### config.mk
export PLATFORM = asap7
export DESIGN_NAME = bsg_fifo_1r1w_small_hardened_multi
export DESIGN_NICKNAME = d
export VERILOG_FILES = /design/src/rtl/bsg_fifo_1r1w_small_hardened_multi.sv
export SDC_FILE = /design/constraint.sdc
export NUM_CORES = 1
export LEC_CHECK = 0
export ABC_AREA = 1
export ABC_CLOCK_PERIOD_IN_PS = 310
export BUFFER_PORTS_ARGS = -buffer_cell BUFx4_ASAP7_75t_R
export CAP_MARGIN = 20
export CORE_MARGIN = 1.2
export CORE_UTILIZATION = 45
export CORNER = TC
export DETAILED_ROUTE_END_ITERATION = 8
export GPL_TIMING_DRIVEN = 0
export SYNTH_ARGS = -nofsm -noshare
export SYNTH_HDL_FRONTEND = slang
export SYNTH_SLANG_ARGS = --single-unit
### constraint.sdc
# times in ps, capacitances in fF
create_clock -name clk_i -period 310 [get_ports clk_i]
set_input_delay 46.5 -clock clk_i [delete_from_list [all_inputs] [get_ports clk_i]]
set_output_delay 46.5 -clock clk_i [all_outputs]
set_load 2 [all_outputs]
### src/rtl/bsg_fifo_1r1w_small_hardened_multi.sv
// Bank of small circular-buffer FIFOs sharing one enqueue port.
// Each FIFO has its own head outputs and dequeue strobe.
module bsg_fifo_1r1w_small_hardened_multi #(
    parameter int width_p = 32,
    parameter int els_p   = 4,
    parameter int fifos_p = 4,
    localparam int lg_fifos = (fifos_p <= 1) ? 1 : $clog2(fifos_p)
) (
    input  logic                             clk_i,
    input  logic                             reset_i,
    input  logic                             v_i,
    input  logic [lg_fifos-1:0]              enq_id_i,
    input  logic [width_p-1:0]               data_i,
    output logic [fifos_p-1:0]               ready_param_o,
    output logic [fifos_p-1:0]               v_o,
    output logic [fifos_p-1:0][width_p-1:0]  data_o,
    input  logic [fifos_p-1:0]               yumi_i
);

    localparam int pw = $clog2(els_p);
    localparam int cw = $clog2(els_p + 1);

    for (genvar g = 0; g < fifos_p; g++) begin : fifo
        logic [pw-1:0]      rptr_q, rptr_d;
        logic [pw-1:0]      wptr_q, wptr_d;
        logic [cw-1:0]      cnt_q, cnt_d;
        logic               full, empty, enq, deq;
        logic [width_p-1:0] mem_q [els_p];

        assign full  = (cnt_q == cw'(els_p));
        assign empty = (cnt_q == '0);
        // Acceptance looks only at registered occupancy, never at yumi_i.
        assign enq = v_i && (enq_id_i == lg_fifos'(g)) && !full;
        assign deq = yumi_i[g] && !empty;

        always_comb begin
            wptr_d = wptr_q;
            rptr_d = rptr_q;
            cnt_d  = cnt_q;
            if (enq) begin
                wptr_d = (wptr_q == pw'(els_p - 1)) ? '0 : wptr_q + 1'b1;
            end
            if (deq) begin
                rptr_d = (rptr_q == pw'(els_p - 1)) ? '0 : rptr_q + 1'b1;
            end
            unique case ({enq, deq})
                2'b10:   cnt_d = cnt_q + 1'b1;
                2'b01:   cnt_d = cnt_q - 1'b1;
                default: cnt_d = cnt_q;
            endcase
        end

        always_ff @(posedge clk_i or posedge reset_i) begin
            if (reset_i) begin
                wptr_q <= '0;
                rptr_q <= '0;
                cnt_q  <= '0;
            end else begin
                wptr_q <= wptr_d;
                rptr_q <= rptr_d;
                cnt_q  <= cnt_d;
            end
        end

        always_ff @(posedge clk_i) begin
            if (enq) begin
                mem_q[wptr_q] <= data_i;
            end
        end

        assign ready_param_o[g] = !full;
        assign v_o[g]           = !empty;
        assign data_o[g]        = mem_q[rptr_q];
    end

endmodule

==> load_flow_metrics.sql <==
INSERT INTO impl_metrics (metric_group, metric, value, unit) VALUES
('routing', 'totalWireLength', '9.00', 'mm'),
('floorplanning', 'io_pins', '177', ''),
('synthesis', 'yosys_warnings', '1', ''),
('finish', 'final_design_area_no_fill', '425', 'um2'),
('clocking', 'clock_tree.htree_level_count', '1', ''),
('power', 'static-leakage-power', '356', 'nW'),
('sta', 'final-max-slew-violation-count', '0', ''),
('finish', 'num_antenna_cells', '0', ''),
('critical_path', 'critical_path.slowest_cell', 'DFFASRHQNx1_ASAP7_75t_R', ''),
('sta', 'timing.fmax', '2620', 'MHz'),
('critical_path', 'crit_path_cell_trace', 'BUFx6f, BUFx12f, BUFx12f, AO21x1, AO21x1, NAND2x1, BUFx4f', ''),
('critical_path', 'crit_path_end_kind', 'output pin', ''),
('status', 'run_status', 'finished, violations left', ''),
('global_route', 'grt.total_usage', '0.111', ''),
('finish', 'drive_above_1_share', '0.272', ''),
('hold_path', 'min_delay_path_depth', '4', ''),
('critical_path', 'criticalPathCategory', 'reg -> out', ''),
('sta', 'timing.setup.tns', '-7883', 'ps'),
('clocking', 'insertion_delay', '107', 'ps'),
('global_route', 'grt_pass1_vias', '23900', ''),
('routing', 'drtIter0Drc', '510', ''),
('sta', 'postLayoutSetupSlackWorst', '-71.8', 'ps'),
('place', 'gp_congestion', '0.582', ''),
('routing', 'detail_route.vias_per_cell', '7.48', ''),
('run', 'maxCapViolations', '0', ''),
('critical_path', 'setup.worst_path.start_class', 'register', ''),
('clocking', 'cts-root-buf', 'BUFx8_ASAP7_75t_R', ''),
('routing', 'num_vias', '26200', ''),
('floorplanning', 'floorplan.rows', '104', ''),
('critical_path', 'worstReg2RegEnd', 'fifo[1].mem_q[2][15]', ''),
('hold_path', 'timing.hold.worst.start', 'yumi_i[1]', ''),
('synthesis', 'synthDistinctLibCells', '26', ''),
('place', 'dpl.hpwl', '6.55', 'mm'),
('critical_path', 'critical-path-max-stage-delay', '61', 'ps'),
('hold_path', 'timing.hold.worst_endpoint', 'fifo[1].rptr_q[0]', ''),
('power', 'powerDensity', '31500', 'nW/um2'),
('status', 'violations', 'negative setup slack', ''),
('critical_path', 'reg2reg_setup_slack', '6', 'ps'),
('power', 'irDropWorstVdd', '9510', 'uV'),
('critical_path', 'worst-r2r-cell-count', '8', ''),
('critical_path', 'worstPathBufferInverterCount', '4', ''),
('global_route', 'grt_max_degree', '29', ''),
('sta', 'fin_skew', '12.1', 'ps'),
('synthesis', 'ys_seq_elements', '540', ''),
('synthesis', 'postSynth.asyncResetShare', '0.0519', ''),
('clocking', 'cts_num_sinks', '540', ''),
('routing', 'drt_pre_antenna_iters', '4', ''),
('synthesis', 'syn-cell-area', '359', 'um2'),
('critical_path', 'regToRegStartpoint', 'fifo[1].cnt_q[1]', ''),
('sta', 'finalCritPeriodShare', '1.23', ''),
('routing', 'routedWlPerCell', '2.57', 'um'),
('sta', 'report.final.setup_viol', '129', ''),
('critical_path', 'worst-path-max-fanout', '6', ''),
('critical_path', 'critical_path_required', '264', 'ps'),
('place', 'placedInstanceArea', '386', 'um2'),
('finish', 'instances_no_fill', '3495', ''),
('floorplanning', 'floorplan.die.width', '30.7', 'um'),
('sta', 'timing.max_slew.rel_slack', '0.750', ''),
('finish', 'postLayoutCoreUtil', '0.537', ''),
('synthesis', 'ys_seq_area_frac', '0.445', ''),
('synthesis', 'synth_cells', '2809', ''),
('sta', 'final_period_minus_worst_setup_slack', '382', 'ps'),
('finish', 'design.final.nets', '3251', ''),
('finish', 'area_growth_syn_to_layout', '18.3', '%'),
('global_route', 'grt_first_pass_wirelength', '13.3', 'mm'),
('critical_path', 'worst-endpoint-arrival', '335', 'ps'),
('floorplanning', 'initial_core_util', '0.454', ''),
('place', 'quantity_of_i_o_buffers_inserted_on_ports', '173', ''),
('sta', 'rsz_0062_raised_after_global_routing', 'true', ''),
('critical_path', 'crit_family', 'buffers and inverters', ''),
('clocking', 'tritoncts', 'built', '');
## kinds of logic (layout without fill, tap and decap cells)
family | Yosys count | count (layout) | share of synthesized area
simple gates | 871 | 871 | 0.217
buf+inv | 323 | 721 | 0.0630
compound gates | 1057 | 1057 | 0.267
other cells | 1 | 28 | 0.000122
xor+xnor | 17 | 17 | 0.00759
flops | 540 | 540 | 0.445
## cell type report
class | instances | area, um2 | share of cell area
Multi-Input combinational cell | 1945 | 177 | 0.416
Sequential cell | 540 | 160 | 0.376
Timing Repair Buffer | 339 | 35.4 | 0.0832
Buffer | 240 | 24.8 | 0.0584
Clock buffer | 48 | 13.8 | 0.0324
Tap cell | 261 | 7.61 | 0.0179
Inverter | 83 | 4.04 | 0.00950
Tie cell | 28 | 1.22 | 0.00288
Clock inverter | 8 | 1.17 | 0.00274
Timing Repair inverter | 3 | 0.292 | 0.000686
## power breakdown
group	internal [W]	leakage, nW	switching [W]
combinational	0.00381	211	0.00314
sequential	0.00402	122	0.000716
clock	0.000961	22.5	0.000756
total	0.00879	356	0.00461
## stage by stage
step | setup WS (ps) | power, W | hold WS [ps]
after floorplan | 16.3 | 0.00942 | 54.7
after detailed placement | -15.3 | 0.0109 | 63.2
after global routing | -83.9 | 0.0138 | 0.567
after global placement | -10.7 | 0.0109 | 62.9
final | -71.8 | 0.0134 | 2.08
after CTS | -74.8 | 0.0133 | 0.714
## worst min-delay path: cells and delay by family
family / cells / cell delay [ps]
AO/OA/AOI/OAI: 1 / 16
XOR/XNOR: 1 / 30
buffers and inverters: 2 / 35
## sequential cells by signal, indices dropped and copies added, names as in the netlist
| register | flops |
|---|---|
| fifo.mem_q | 512 |
| fifo.rptr_q | 8 |
| fifo.wptr_q | 8 |
| fifo.cnt_q | 12 |
## cell usage in the layout (no fill, tap or decap), types with 8 or more instances in the layout
cell type / instances
BUFx2_ASAP7_75t_R: 212
OAI21x1_ASAP7_75t_R: 9
INVx3_ASAP7_75t_R: 8
INVx1_ASAP7_75t_R: 68
AOI21x1_ASAP7_75t_R: 21
BUFx4_ASAP7_75t_R: 53
OR3x1_ASAP7_75t_R: 130
BUFx4f_ASAP7_75t_R: 136
BUFx12f_ASAP7_75t_R: 22
OA21x2_ASAP7_75t_R: 129
AO21x2_ASAP7_75t_R: 56
DFFASRHQNx1_ASAP7_75t_R: 28
TIEHIx1_ASAP7_75t_R: 28
XOR2x2_ASAP7_75t_R: 17
BUFx3_ASAP7_75t_R: 94
INVx2_ASAP7_75t_R: 10
AO21x1_ASAP7_75t_R: 842
NOR2x2_ASAP7_75t_R: 9
BUFx16f_ASAP7_75t_R: 28
BUFx6f_ASAP7_75t_R: 68
NAND2x1_ASAP7_75t_R: 419
NOR2x1_ASAP7_75t_R: 290
DFFHQNx1_ASAP7_75t_R: 512
## cells in the mapped netlist (all sizes together) (9+ instances only)
master / instances / share of area
OAI21: 9 / 0.0029
AOI21: 21 / 0.0068
XOR2: 17 / 0.0076
OR3: 130 / 0.032
NOR2: 299 / 0.074
INV: 83 / 0.010
DFFHQN: 512 / 0.42
BUF: 240 / 0.053
DFFASRHQN: 28 / 0.030
NAND2: 426 / 0.10
AO21: 898 / 0.22
OA21: 129 / 0.037
## routing by layer
metal  vias up  wire length, um  share of wire  global-route usage
M3        1298             4810           0.53               0.253
M5           2              205          0.023              0.0160
M7           -                0              0                   0
M4         184              630          0.070              0.0184
M1       10100                -              -                   -
M2       14600             3350           0.37               0.243
M6           0                0              0                   0
## how the worst max path moves through the flow
stage	from	depth (start not counted)	slack [ps]	to
after detailed placement	fifo[3].cnt_q[0]	8	-15	fifo[3].mem_q[1][9]
after global placement	fifo[3].cnt_q[0]	8	-11	fifo[3].mem_q[1][6]
after floorplan	fifo[3].cnt_q[0]	8	16	fifo[3].mem_q[1][10]
after global routing	fifo[2].rptr_q[0]	6	-84	data_o[79]
after CTS	fifo[2].rptr_q[0]	6	-75	data_o[85]
final	fifo[0].rptr_q[0]	7	-72	data_o[16]
## repair_timing
item                                   CTS  global route
gates cloned                            17             7
gates resized for setup                313            95
endpoints found under the hold margin  203            28
setup buffers                           43            16
hold buffers                            82             3
setup endpoints to repair              321           245
pin swaps                               72            53
Note: power is estimated with default switching activity, not from simulation.
